### src/rtl/mem_port_arbiter.sv
// Arbiter for a single-ported unified memory shared by instruction fetch and
// the load/store stage. Data side has priority, and a starvation guard forces fetch.
module mem_port_arbiter #(
  parameter int unsigned ADDR_W     = 32,
  parameter int unsigned DATA_W     = 32,
  parameter int unsigned MEM_LAT    = 2,
  parameter int unsigned STARVE_MAX = 4
) (
  input  logic              clk,
  input  logic              rst,
  input  logic              if_req,
  input  logic [ADDR_W-1:0] if_addr,
  output logic [DATA_W-1:0] if_rdata,
  output logic              if_ack,
  input  logic              dm_req,
  input  logic              dm_we,
  input  logic [ADDR_W-1:0] dm_addr,
  input  logic [DATA_W-1:0] dm_wdata,
  output logic [DATA_W-1:0] dm_rdata,
  output logic              dm_ack,
  output logic              mem_en,
  output logic              mem_we,
  output logic [ADDR_W-1:0] mem_addr,
  output logic [DATA_W-1:0] mem_wdata,
  input  logic [DATA_W-1:0] mem_rdata,
  output logic              busy
);

  typedef enum logic [1:0] {IDLE, ISSUE, WAIT, DONE} state_e;

  localparam logic [3:0] LAT_LOAD   = 4'(MEM_LAT - 1);
  localparam logic [3:0] STARVE_LIM = 4'(STARVE_MAX);

  state_e            state_q, state_d;
  logic [3:0]        starve_q, starve_d;
  logic [3:0]        lat_q, lat_d;
  logic              owner_dm_q, owner_dm_d;
  logic              we_q, we_d;
  logic [ADDR_W-1:0] mem_addr_q, mem_addr_d;
  logic [DATA_W-1:0] mem_wdata_q, mem_wdata_d;
  logic              mem_en_q, mem_en_d;
  logic              mem_we_q, mem_we_d;
  logic [DATA_W-1:0] if_rdata_q, if_rdata_d;
  logic [DATA_W-1:0] dm_rdata_q, dm_rdata_d;
  logic              if_ack_q, if_ack_d;
  logic              dm_ack_q, dm_ack_d;
  logic              busy_q, busy_d;
  logic              grant_dm, grant_if;

  always_ff @(posedge clk) begin
    if (!rst) begin
      state_q     <= IDLE;
      starve_q    <= '0;
      lat_q       <= '0;
      owner_dm_q  <= 1'b0;
      we_q        <= 1'b0;
      mem_addr_q  <= '0;
      mem_wdata_q <= '0;
      mem_en_q    <= 1'b0;
      mem_we_q    <= 1'b0;
      if_rdata_q  <= '0;
      dm_rdata_q  <= '0;
      if_ack_q    <= 1'b0;
      dm_ack_q    <= 1'b0;
      busy_q      <= 1'b0;
    end else begin
      state_q     <= state_d;
      starve_q    <= starve_d;
      lat_q       <= lat_d;
      owner_dm_q  <= owner_dm_d;
      we_q        <= we_d;
      mem_addr_q  <= mem_addr_d;
      mem_wdata_q <= mem_wdata_d;
      mem_en_q    <= mem_en_d;
      mem_we_q    <= mem_we_d;
      if_rdata_q  <= if_rdata_d;
      dm_rdata_q  <= dm_rdata_d;
      if_ack_q    <= if_ack_d;
      dm_ack_q    <= dm_ack_d;
      busy_q      <= busy_d;
    end
  end

  always_comb begin
    state_d     = state_q;
    starve_d    = starve_q;
    lat_d       = lat_q;
    owner_dm_d  = owner_dm_q;
    we_d        = we_q;
    mem_addr_d  = mem_addr_q;
    mem_wdata_d = mem_wdata_q;
    mem_en_d    = 1'b0;
    mem_we_d    = 1'b0;
    if_rdata_d  = if_rdata_q;
    dm_rdata_d  = dm_rdata_q;
    if_ack_d    = 1'b0;
    dm_ack_d    = 1'b0;
    grant_dm    = 1'b0;
    grant_if    = 1'b0;

    unique case (state_q)
      IDLE: begin
        grant_dm = dm_req && !(if_req && (starve_q == STARVE_LIM));
        grant_if = if_req && !grant_dm;
        if (grant_dm && if_req) begin
          starve_d = (starve_q == STARVE_LIM) ? starve_q : starve_q + 4'd1;
        end else begin
          starve_d = '0;
        end
        if (grant_dm) begin
          owner_dm_d  = 1'b1;
          we_d        = dm_we;
          mem_addr_d  = dm_addr;
          mem_wdata_d = dm_wdata;
          mem_en_d    = 1'b1;
          mem_we_d    = dm_we;
          state_d     = ISSUE;
        end else if (grant_if) begin
          owner_dm_d  = 1'b0;
          we_d        = 1'b0;
          mem_addr_d  = if_addr;
          mem_wdata_d = '0;
          mem_en_d    = 1'b1;
          state_d     = ISSUE;
        end
      end
      // MEM_LAT=1 also passes through WAIT with lat_cnt already 0, which
      // places the capture in the cycle right after ISSUE.
      ISSUE: begin
        lat_d   = LAT_LOAD;
        state_d = WAIT;
      end
      WAIT: begin
        if (lat_q == '0) begin
          if (!we_q) begin
            if (owner_dm_q) dm_rdata_d = mem_rdata;
            else            if_rdata_d = mem_rdata;
          end
          dm_ack_d = owner_dm_q;
          if_ack_d = !owner_dm_q;
          state_d  = DONE;
        end else begin
          lat_d = lat_q - 4'd1;
        end
      end
      DONE: state_d = IDLE;
      default: state_d = IDLE;
    endcase

    busy_d = (state_d != IDLE);
  end

  assign if_rdata  = if_rdata_q;
  assign if_ack    = if_ack_q;
  assign dm_rdata  = dm_rdata_q;
  assign dm_ack    = dm_ack_q;
  assign mem_en    = mem_en_q;
  assign mem_we    = mem_we_q;
  assign mem_addr  = mem_addr_q;
  assign mem_wdata = mem_wdata_q;
  assign busy      = busy_q;

endmodule
### config.mk
export PLATFORM = ihp-sg13g2
export DESIGN_NAME = mem_port_arbiter
export DESIGN_NICKNAME = d
export VERILOG_FILES = /design/src/rtl/mem_port_arbiter.sv
export SDC_FILE = /design/constraint.sdc
export NUM_CORES = 1
export LEC_CHECK = 0
export BUFFER_PORTS_ARGS = -buffer_cell sg13g2_buf_2
export CORE_MARGIN = 22
export CORE_UTILIZATION = 50
export DETAILED_ROUTE_END_ITERATION = 7
export MAX_ROUTING_LAYER = Metal4
export PLACE_DENSITY_LB_ADDON = 0.12
export SETUP_SLACK_MARGIN = 0.1
export SYNTH_ARGS = -nofsm -noshare
export SYNTH_HDL_FRONTEND = slang
export SYNTH_SLANG_ARGS = --single-unit
### constraint.sdc
create_clock -name clk -period 1.4 [get_ports clk]
set_input_delay 0.07 -clock clk [delete_from_list [all_inputs] [get_ports clk]]
set_output_delay 0.07 -clock clk [all_outputs]
set_load 0.01 [all_outputs]
### ihp-sg13g2_excerpts/config.mk
# Some lines of ihp-sg13g2/config.mk
# The design's config.mk overrides what is set with ?=.
export DONT_USE_CELLS += \
sg13g2_lgcp_1 \
sg13g2_sighold \
sg13g2_slgcp_1 \
sg13g2_dfrbp_2
export MIN_ROUTING_LAYER    ?= Metal2
export MAX_ROUTING_LAYER    ?= Metal5
### ihp-sg13g2_excerpts/tech.lef
# Some lines of ihp-sg13g2/lef/sg13g2_tech.lef
LAYER Metal2
  TYPE ROUTING ;
  DIRECTION VERTICAL ;
  PITCH 0.48 ;
  WIDTH 0.20 ;
END Metal2
LAYER Metal3
  TYPE ROUTING ;
  DIRECTION HORIZONTAL ;
  PITCH 0.42 ;
  WIDTH 0.20 ;
END Metal3
LAYER Metal4
  TYPE ROUTING ;
  DIRECTION VERTICAL ;
  PITCH 0.48 ;
  WIDTH 0.20 ;
END Metal4
LAYER Metal5
  TYPE ROUTING ;
  DIRECTION HORIZONTAL ;
  PITCH 0.42 ;
  WIDTH 0.20 ;
END Metal5
# Some lines of ihp-sg13g2/lef/sg13g2_stdcell.lef
SITE CoreSite
  CLASS CORE ;
  SIZE 0.48 BY 3.78 ;
END CoreSite
### ihp-sg13g2_excerpts/setRC.tcl
# Some lines of ihp-sg13g2/setRC.tcl
# kohm/um and pF/um, for estimates until the routed wires are extracted.
set_layer_rc -layer Metal2 -resistance 2.53519E-03 -capacitance 1.69121E-04
set_layer_rc -layer Metal3 -resistance 1.54329E-03 -capacitance 1.82832E-04
set_layer_rc -layer Metal4 -resistance 6.31424E-04 -capacitance 1.66454E-04
set_layer_rc -layer Metal5 -resistance 6.84051E-04 -capacitance 8.57431E-05
set_wire_rc -signal -resistance 2.07259E-03 -capacitance 1.73072E-04
set_wire_rc -clock -resistance 2.48603E-03 -capacitance 1.44812E-04
### ihp-sg13g2_excerpts/cells.lib
/* An excerpt, not the whole library; the values are those that the flow read. Cells: for some kinds
   of gate, the type with the most instances after synthesis of run 1. Some cells of the worst setup
   path after layout of run 1 are included. Some of that path's arcs have their delay table, with
   only the index points near the path's slews and loads. Where several tables fit an arc's edges,
   the slowest sets its delay; tables that set no delay on this path are left out. Everything else
   is left out. */
/* ihp-sg13g2/lib/sg13g2_stdcell_typ_1p20V_25C.lib */
library (sg13g2_stdcell_typ_1p20V_25C) {
  delay_model : table_lookup;
  capacitive_load_unit (1,pf);
  leakage_power_unit : "1pW";
  time_unit : "1ns";
  voltage_unit : "1V";
  nom_temperature : 25;
  nom_voltage : 1.2;
  operating_conditions (sg13g2_stdcell_typ_1p20V_25C) {
    process : 1;
    temperature : 25;
    voltage : 1.2;
  }
  lu_table_template (TIMING_DELAY_7x7ds1) {
    variable_1 : input_net_transition;
    variable_2 : total_output_net_capacitance;
  }
  cell (sg13g2_a221oi_1) {
    area : 14.5152;
    pin (Y) {
      direction : "output";
      function : "!((A1*A2)+(B1*B2)+C1)";
      max_capacitance : 0.3;
      timing () {
        related_pin : "A2";
        timing_sense : negative_unate;
        timing_type : combinational;
        when : "(A1 * B1 * !B2 * !C1)";
        cell_rise (TIMING_DELAY_7x7ds1) {
          index_1 ("0.0966, 0.174");
          index_2 ("0.001, 0.0234");
          values ( \
            "0.148888, 0.349803", \
            "0.16945, 0.373222" \
          );
        }
      }
    }
    pin (A1) {
      direction : "input";
      capacitance : 0.00296655;
    }
    pin (A2) {
      direction : "input";
      capacitance : 0.00300247;
    }
    pin (B1) {
      direction : "input";
      capacitance : 0.00292453;
    }
    pin (B2) {
      direction : "input";
      capacitance : 0.00302059;
    }
    pin (C1) {
      direction : "input";
      capacitance : 0.0028559;
    }
  }
  cell (sg13g2_buf_1) {
    area : 7.2576;
    pin (X) {
      direction : "output";
      function : "A";
      max_capacitance : 0.3;
      timing () {
        related_pin : "A";
        timing_sense : positive_unate;
        timing_type : combinational;
        cell_fall (TIMING_DELAY_7x7ds1) {
          index_1 ("0.0966, 0.174, 0.3294");
          index_2 ("0.039, 0.0648, 0.108");
          values ( \
            "0.177085, 0.234525, 0.330515", \
            "0.198522, 0.256115, 0.352066", \
            "0.229552, 0.287209, 0.383192" \
          );
        }
      }
    }
    pin (A) {
      direction : "input";
      capacitance : 0.00226339;
    }
  }
  cell (sg13g2_dfrbpq_1) {
    area : 48.9888;
    cell_leakage_power : 510.516;
    pin (Q) {
      direction : "output";
      function : "IQ";
      max_capacitance : 0.3;
      timing () {
        related_pin : "CLK";
        timing_sense : non_unate;
        timing_type : rising_edge;
        cell_fall (TIMING_DELAY_7x7ds1) {
          index_1 ("0.0186, 0.0966");
          index_2 ("0.0234, 0.039");
          values ( \
            "0.209118, 0.243731", \
            "0.246853, 0.281603" \
          );
        }
      }
    }
    pin (CLK) {
      direction : "input";
      capacitance : 0.00276968;
    }
    pin (D) {
      direction : "input";
      capacitance : 0.00141962;
    }
    pin (RESET_B) {
      direction : "input";
      capacitance : 0.00508666;
    }
    ff (IQ,IQN) {
      clear : "RESET_B'";
      clocked_on : "CLK";
      next_state : "D";
    }
  }
  cell (sg13g2_inv_1) {
    area : 5.4432;
    cell_leakage_power : 63.0032;
    pin (Y) {
      direction : "output";
      function : "!(A)";
      max_capacitance : 0.3;
    }
    pin (A) {
      direction : "input";
      capacitance : 0.00286745;
    }
  }
  cell (sg13g2_nand2b_1) {
    area : 9.072;
    pin (Y) {
      direction : "output";
      function : "!(!A_N*B)";
      max_capacitance : 0.3;
      timing () {
        related_pin : "A_N";
        timing_sense : positive_unate;
        timing_type : combinational;
        cell_fall (TIMING_DELAY_7x7ds1) {
          index_1 ("0.0186, 0.0966");
          index_2 ("0.001, 0.0234");
          values ( \
            "0.0626503, 0.158686", \
            "0.0948581, 0.191487" \
          );
        }
      }
    }
    pin (A_N) {
      direction : "input";
      capacitance : 0.00224218;
    }
    pin (B) {
      direction : "input";
      capacitance : 0.00302537;
    }
  }
  cell (sg13g2_nor2_1) {
    area : 7.2576;
    pin (Y) {
      direction : "output";
      function : "!(A+B)";
      max_capacitance : 0.3;
      timing () {
        related_pin : "A";
        timing_sense : negative_unate;
        timing_type : combinational;
        cell_fall (TIMING_DELAY_7x7ds1) {
          index_1 ("0.0966, 0.174, 0.3294");
          index_2 ("0.001, 0.0234, 0.039");
          values ( \
            "0.0514367, 0.123247, 0.160424", \
            "0.0665129, 0.158645, 0.202051", \
            "0.0866908, 0.21205, 0.267323" \
          );
        }
      }
    }
    pin (A) {
      direction : "input";
      capacitance : 0.00304068;
    }
    pin (B) {
      direction : "input";
      capacitance : 0.00291906;
    }
  }
  cell (sg13g2_nor3_1) {
    area : 9.072;
    pin (Y) {
      direction : "output";
      function : "!(A+B+C)";
      max_capacitance : 0.3;
      timing () {
        related_pin : "B";
        timing_sense : negative_unate;
        timing_type : combinational;
        cell_rise (TIMING_DELAY_7x7ds1) {
          index_1 ("0.0186, 0.0966, 0.174");
          index_2 ("0.001, 0.0234, 0.039");
          values ( \
            "0.0713288, 0.270165, 0.406929", \
            "0.0964829, 0.298894, 0.436026", \
            "0.112423, 0.325133, 0.462346" \
          );
        }
      }
    }
    pin (A) {
      direction : "input";
      capacitance : 0.00301098;
    }
    pin (B) {
      direction : "input";
      capacitance : 0.00302226;
    }
    pin (C) {
      direction : "input";
      capacitance : 0.00289876;
    }
  }
  cell (sg13g2_o21ai_1) {
    area : 9.072;
    cell_leakage_power : 126.64;
    pin (Y) {
      direction : "output";
      function : "!((A1+A2)*B1)";
      max_capacitance : 0.3;
    }
    pin (A1) {
      direction : "input";
      capacitance : 0.00337155;
    }
    pin (A2) {
      direction : "input";
      capacitance : 0.0033406;
    }
    pin (B1) {
      direction : "input";
      capacitance : 0.00320963;
    }
  }
}
* Cells and area after synthesis of run 1, for the excerpt's cell types
** Instances and area
- dfrbpq_1 :: count 145, area of all instances 7103.4 µm²
- inv_1 :: count 103, area of all instances 560.6 µm²
- o21ai_1 :: count 75, area of all instances 680.4 µm²
- a221oi_1 :: count 32, area of all instances 464.5 µm²
- buf_1 :: count 14, area of all instances 101.6 µm²
- nor2_1 :: count 13, area of all instances 94.3 µm²
- nand2b_1 :: count 5, area of all instances 45.4 µm²
- nor3_1 :: count 4, area of all instances 36.3 µm²
- types not in the excerpt (22) :: count 239, area of all instances 3089.8 µm²
- all cells :: count 630, area of all instances 12176.3 µm²

* Cell delays on the worst setup path of the routed design of run 1
Extracted parasitics: loads include the wires, and delays are computed at the effective capacitance, not at the whole load.
** Launch
- Kind :: reg2reg
- Clock arrival at the launching flip-flop :: 0.3642 ns
** Arcs
- dfrbpq_1 :: pins CLK -> Q, transitions rise -> fall, wire delay to the input 0.0000 ns, slew at the input 0.0244 ns, load capacitance 0.0245 pF, arc delay 0.2143 ns, output arrival 0.5784 ns
- nand2b_1 :: pins A_N -> Y, transitions fall -> fall, wire delay to the input 0.0002 ns, slew at the input 0.0810 ns, load capacitance 0.0165 pF, arc delay 0.1551 ns, output arrival 0.7338 ns
- nor3_1 :: pins B -> Y, transitions fall -> rise, wire delay to the input 0.0002 ns, slew at the input 0.1104 ns, load capacitance 0.0068 pF, arc delay 0.1520 ns, output arrival 0.8860 ns
- nor2_1 :: pins A -> Y, transitions rise -> fall, wire delay to the input 0.0000 ns, slew at the input 0.1303 ns, load capacitance 0.0248 pF, arc delay 0.1419 ns, output arrival 1.0279 ns
- buf_1 :: pins A -> X, transitions fall -> fall, wire delay to the input 0.0006 ns, slew at the input 0.1027 ns, load capacitance 0.0443 pF, arc delay 0.1903 ns, output arrival 1.2188 ns
- a221oi_1 :: pins A2 -> Y, transitions fall -> rise, wire delay to the input 0.0005 ns, slew at the input 0.1421 ns, load capacitance 0.0081 pF, arc delay 0.2251 ns, output arrival 1.4444 ns
** End of the path
- Arrival :: 1.4445 ns
- Data required time :: 1.6059 ns
- Slack :: 0.1614 ns

==> results of run 1 <==
[state kept, by name (all words and copies together) (netlist names)]
name,count
busy,1
dm_ack,1
dm_rdata,32
if_ack,1
if_rdata,32
lat_q,4
mem_addr,32
mem_en,1
mem_wdata,32
mem_we,1
owner_dm_q,1
starve_q,4
state_q,2
we_q,1
[power groups by stage]
stage / clock network (mW) / registers (mW) / logic (mW)
detailed placement: 0 / 6.17 / 1.10
global placement: 0 / 6.16 / 1.09
global route: 5.14 / 6.16 / 1.52
finish: 4.91 / 6.14 / 1.40
floorplan: 0 / 6.21 / 0.619
CTS: 4.94 / 6.13 / 1.34
[through the flow]
stage               setup slack [ns]  cell area, µm²
floorplan                      0.360           13200
global placement               0.186           15400
finish                         0.161           19200
detailed placement             0.146           15400
CTS                            0.134           19100
global route                  0.0747           19200
[cell families (layout without fill, tap and decap cells)]
logic type      Yosys count  count (layout)
flops                   145             145
compound gates          119             119
buf+inv                 148             629
other cells               1             145
simple gates            152             152
mux                      65              65
[how the worst max path moves through the flow]
| stage | from | end | cells after the start |
|---|---|---|---|
| global route | starve_q[1]$_SDFFE_PN0P_ | mem_addr[27]$_SDFFE_PN0P_ | 6 |
| finish | starve_q[1]$_SDFFE_PN0P_ | mem_addr[10]$_SDFFE_PN0P_ | 5 |
| floorplan | state_q[1]$_SDFF_PN0_ | dm_rdata[1]$_SDFFE_PN0P_ | 7 |
| global placement | lat_q[0]$_SDFFE_PN0P_ | if_rdata[9]$_SDFFE_PN0P_ | 6 |
| detailed placement | lat_q[2]$_SDFFE_PN0P_ | if_rdata[5]$_SDFFE_PN0P_ | 6 |
| CTS | lat_q[2]$_SDFFE_PN0P_ | if_rdata[12]$_SDFFE_PN0P_ | 6 |
[per-layer routing]
metal   GRT usage [%]  vias to the layer above  wire [µm]
Metal1              -                     3278          -
Metal2           28.3                     2863      17900
Metal3           16.6                      186      14200
Metal4          0.406                        0       1310
Metal5              -                        -          0
[cell usage in the layout (no fill, tap or decap), types with 2 or more instances in the layout]
cell type      Yosys  routed
a21oi_1            8       7
a221oi_1          32      32
a22oi_1            3       3
and2_1            65      65
and3_1             4       3
buf_1             14      50
buf_16             6      16
buf_2              8     274
buf_4             12       5
buf_8              5      34
dfrbpq_1         145     145
dlygate4sd3_1      0     132
inv_1            103     118
mux2_1            65      65
nand2_1           40      40
nand2b_1           5       5
nand3_1            5       5
nand4_1            3       3
nor2_1            13      11
nor2_2             2       4
nor2b_1            2       2
nor3_1             4       4
nor4_1             2       2
o21ai_1           75      75
or2_1              3       3
tiehi              1     145
[worst max-delay path: stages, from the launching register on]
cell	delay [ns]
dfrbpq_1	0.21
nand2b_1	0.16
nor3_1	0.15
nor2_1	0.14
buf_1	0.19
a221oi_1	0.23
[final cells by class]
type                       count  area share [%]
inverter                     103            2.92
sequential                   145            37.0
clock buffer                  49            7.84
clock inverter                15           0.426
multi-input combinational    336            19.7
tie                          145            5.49
timing repair buffer         462            26.6
[what timing repair did]
| item | 4_1_cts | 5_1_grt |
|---|---|---|
| hold buffers | 132 | 0 |
| setup endpoints to repair | 0 | 43 |
| setup buffers | 0 | 5 |
| hold endpoints to repair | 135 | 0 |
| resized for setup | 0 | 6 |
==> key figures, run 1 <==
Synth
  – Complex-gate fraction of the synthesized area: 10.4%
  – Simple-gate portion of the synthesized area: 10.9%
  – Xor/xnor share of the synthesized area: 0%
  – Synth cell types: 30
  – Largest family of logic cells by synthesized area: simple AND/OR/NAND/NOR gates
  – Register bit total from synthesis: 145
  – Commonest cells post-synth: 145 x dfrbpq_1, 103 x inv_1, 75 x o21ai_1, 65 x and2_1, 65 x mux2_1
  – Sequential element share of the synthesized area: 58.3%
  – Top cells by area, synth: dfrbpq_1 58%, mux2_1 9.7%, o21ai_1 5.6%
  – Post-synthesis mux area share: 9.69%
  – Post-synth top area cell: dfrbpq_1
  – Syn avg cell area: 19.3 µm²
  – Mapped Cells: 630
  – Post-synth top area share: 58.3%
  – Most numerous cell in the Yosys netlist: dfrbpq_1
  – YS warnings: 1
  – Synthesized cell area: 12200 µm²
  – Top_reg_cell synth: dfrbpq_1

Detailed routing
  – Vias per std cell: 5.04
  – DR vias: 6327
  – ANT nets after route: 0
  – Total Wirelength: 33400 µm
  – Drt pass-1 iters: 5
  – Per-cell routed wire length: 26.6 µm
  – DRC Markers: 0
  – DR iter-0 viols: 332

Status
  – Outcome: finished, violations left
  – Failing checks: fanout limit

Worst hold path
  – Critical hold path startpoint: if_addr[31]
  – HP Class: input pin to flop
  – Hold Crit Depth: 4
  – Hold Path Sink: mem_addr[31]$_SDFFE_PN0P_

Floorplan
  – Die H: 200 µm
  – Tap cells: 0
  – Core area: 24100 µm²
  – Io pins: 266
  – Starting Density: 50.5%
  – Cell Rows: 41
  – DIE WIDTH: 200 µm
  – Die area: 40000 µm²

GRT
  – Tot GR Track Use: 15.2%
  – Initial antenna violation count: 0
  – Largest net degree at the start of global routing: 17
  – GRT Residual Overflow: 0
  – Global-route wire length before repair: 49200 µm
  – Vias in the first global route: 6718

Cells and area
  – Post-Route Utilization: 79.6%
  – Cell Count, Final, Fillers Out: 1255
  – Layout area overhead: 57.5%
  – N_diodes: 0
  – Reg area: 7100 µm²
  – Share of layout cells above drive strength 1: 26.9%
  – Area of the multi-input gates: 3780 µm²
  – Filler instances: 863
  – Nets: 1375

Pwr
  – Sw frac: 18.3%
  – Power per standard cell area: 649 nW/µm²
  – Logic pwr share: 11.2%
  – Total power: 12.4 mW
  – Worst vdd ir: 21600 µV
  – P_int: 10.2 mW
  – Clock power frac: 39.4%
  – P_leak: 504 nW
  – NetSw: 2.28 mW
  – Seq pwr share: 49.3%

Timing
  – Tmin final: 1.24 ns
  – Fmax: 807 MHz
  – Fin Setup TNS: 0 ns
  – Skew final: 0.00687 ns
  – Max-fanout violation count: 1
  – Setup violations, final: 0
  – Worst-margin pin slew: 0.220 ns
  – Fin. Hold Viols: 0
  – Slew headroom: 91.2%
  – Hold_ws: 0.0267 ns
  – Final Cycle Share: 88.5%
  – Final max-slew violation count: 0
  – RSZ-0062 raised after global routing: yes

Clock tree
  – CTS H-tree lvls: 5
  – Clock Tree Buf Depth: 3
  – CTS buffer count: 49
  – CTS tree: built
  – CTS sink cnt: 145
  – Clock-pin transition on the worst setup and hold timing paths: 0.03 ns
  – Clock Latency Late Sink: 0.37 ns
  – Root buf cell: buf_8

Worst setup path
  – Worst R2R Start: starve_q[1]$_SDFFE_PN0P_
  – Worst Path Class, Setup: flop to flop
  – Startpoint types: flop
  – Reg-to-reg endpoint: mem_addr[10]$_SDFFE_PN0P_
  – Critical-path maximum fanout: 8
  – Worst setup EP type: flop
  – Worst r2r path cells: 5
  – CP arrival: 1.44 ns
  – Worst EP required: 1.61 ns
  – Reg2reg setup slack: 0.16 ns

Place
  – Dpl cells: 1054
  – Placer Congestion: 0.739
  – DP HPWL: 22000 µm
  – # port buffers: 265

Run
  – Max-cap viol count: 0
(Power assumes the default switching activity.)
==> run 2, diff against run 1 <==
- HOLD_SLACK_MARGIN: unset -> 0.05
==> run 2 against run 1 <==
The run still ends with fanout limit unresolved. Non-clock buffer count up 2. Worst hold slack better by 0.23 ns. Sequential share of layout area down 0.073 points. First-iteration DRC count down 1.8%. Global-route usage about the same. Critical path depth up 1. Final cell count up 0.16%. Highest routed layer unchanged.
==> key figures, run 2 (synthesis results as in run 1) <==
Pwr
  – Power per standard cell area: 647 nW/µm²
  – P_leak: 503 nW
  – Worst vdd ir: 21600 µV
  – Total power: 12.4 mW

Worst hold path
  – HP Class: input pin to flop
  – Hold Path Sink: mem_addr[0]$_SDFFE_PN0P_
  – Critical hold path startpoint: dm_addr[0]
  – Hold Crit Depth: 4

Floorplan
  – Cell Rows: 41
  – Die area: 40000 µm²
  – Io pins: 266
  – Die H: 200 µm
  – Tap cells: 0
  – Core area: 24100 µm²
  – DIE WIDTH: 200 µm
  – Starting Density: 50.5%

Status
  – Failing checks: fanout limit
  – Outcome: finished, violations left

Clock tree
  – Root buf cell: buf_8
  – CTS sink cnt: 145
  – CTS H-tree lvls: 5
  – CTS buffer count: 49
  – Clock Latency Late Sink: 0.37 ns
  – CTS tree: built
  – Clock-pin transition on the worst setup and hold timing paths: 0.03 ns
  – Clock Tree Buf Depth: 3

GRT
  – Routing usage on Metal2: 28.4%
  – Tot GR Track Use: 15.3%
  – GRT busiest layer: Metal2
  – Global-route wire length before repair: 49300 µm
  – Metal4 track demand over resource: 0.428%
  – Initial antenna violation count: 0
  – GRT Residual Overflow: 0
  – Vias in the first global route: 6723
  – Metal3 global-route usage: 16.5%
  – Largest net degree at the start of global routing: 17

Worst setup path
  – CP arrival: 1.45 ns
  – Critical path, cell by cell: nand2b_1 -> nor3_1 -> nor2_2 -> buf_4 -> buf_4 -> a221oi_1
  – Worst setup EP type: flop
  – Critical-path maximum fanout: 8
  – Worst R2R Start: starve_q[1]$_SDFFE_PN0P_
  – Most frequent CP cell: buf_4
  – Bufs and invs on worst path: 2
  – Reg-to-reg endpoint: mem_addr[27]$_SDFFE_PN0P_
  – Reg2reg setup slack: 0.16 ns
  – Crit-path max cell delay: 0.21 ns
  – Worst r2r path cells: 6
  – Worst EP required: 1.60 ns
  – Slowest cell on the critical path: dfrbpq_1
  – CP delay by family, top: simple AND/OR/NAND/NOR gates
  – Worst Path Class, Setup: flop to flop
  – Startpoint types: flop

Cells and area
  – Most common cell after layout, fill and taps aside: buf_2
  – Share of layout cells above drive strength 1: 27.0%
  – Layout area overhead: 57.8%
  – Nets: 1377
  – Cell Count, Final, Fillers Out: 1257
  – Most frequent cells in the layout: 275 x buf_2, 145 x dfrbpq_1, 145 x tiehi, 134 x dlygate4sd3_1, 118 x inv_1
  – N_diodes: 0
  – Final Cell Area: 19200 µm²
  – Post-Route Utilization: 79.7%

Timing
  – Max-fanout violation count: 1
  – Fmax: 805 MHz
  – Slew headroom: 91.5%
  – Worst-margin pin slew: 0.214 ns
  – PnR worst setup slack: 0.157 ns
  – Fin. Hold Viols: 0
  – Final Cycle Share: 88.8%
  – Hold_ws: 0.255 ns
  – Skew final: 0.00658 ns
  – Tmin final: 1.24 ns
  – Fin Setup TNS: 0 ns
  – Final max-slew violation count: 0
  – Setup violations, final: 0
  – RSZ-0062 raised after global routing: yes

Place
  – Pre-CTS setup slack: 0.146 ns
  – Dpl cells: 1054
  – Placer Congestion: 0.739
  – Cell area after placement: 15400 µm²
  – # port buffers: 265
  – DP HPWL: 22000 µm

Detailed routing
  – DR iter-0 viols: 326
  – Metal2 wire length: 17800 µm
  – Wire length on Metal4: 1440 µm
  – DR vias: 6322
  – ANT nets after route: 0
  – Total Wirelength: 33300 µm
  – DRC Markers: 0
  – Vias per std cell: 5.03
  – Drt pass-1 iters: 5
  – Per-cell routed wire length: 26.5 µm
  – WL Metal3: 14100 µm

Run
  – Max-cap viol count: 0
[run 2: cell type report]
| cell class | count | area (µm²) |
|---|---|---|
| flip-flops and latches | 145 | 7100 |
| repair buffers | 464 | 5130 |
| fillers | 856 | 4880 |
| multi-input cells | 336 | 3780 |
| clock buffers | 49 | 1500 |
| tie cells | 145 | 1050 |
| inverters | 103 | 561 |
| clock inverters | 15 | 81.6 |
[run 2: how the worst max path moves through the flow]
stage | start | endpoint | slack [ns] | cells after the start
2_1_floorplan | state_q[1]$_SDFF_PN0_ | dm_rdata[1]$_SDFFE_PN0P_ | 0.36 | 7
3_3_place_gp | lat_q[0]$_SDFFE_PN0P_ | if_rdata[9]$_SDFFE_PN0P_ | 0.19 | 6
3_5_place_dp | lat_q[2]$_SDFFE_PN0P_ | if_rdata[5]$_SDFFE_PN0P_ | 0.15 | 6
4_1_cts | lat_q[2]$_SDFFE_PN0P_ | if_rdata[12]$_SDFFE_PN0P_ | 0.13 | 6
5_1_grt | starve_q[1]$_SDFFE_PN0P_ | mem_wdata[29]$_SDFFE_PN0P_ | 0.09 | 5
6_report | starve_q[1]$_SDFFE_PN0P_ | mem_addr[27]$_SDFFE_PN0P_ | 0.16 | 6
[run 2: routing by layer]
layer   vias up  share of wire (%)
Metal1     3282                  -
Metal2     2862                 53
Metal3      178                 42
Metal4        0                4.3
Metal5        -                  0
[run 2: power breakdown]
part,internal [mW],switching (mW),total [mW]
Clock,3.42,1.49,4.91
Sequential,6.02,0.118,6.14
Combinational,0.729,0.670,1.40
[run 2: timing repair]
| action | in CTS | in global routing |
|---|---|---|
| resized for setup | 0 | 8 |
| endpoints found under the hold margin | 135 | 0 |
| setup endpoints to repair | 0 | 44 |
| hold buffers | 134 | 0 |
| setup buffers | 0 | 5 |
[run 2: worst register-to-register path, stage by stage, from the launching register on]
cell and delay [ns]:
dfrbpq_1 0.21, nand2b_1 0.16, nor3_1 0.18, nor2_2 0.12
buf_4 0.12, buf_4 0.09, a221oi_1 0.20
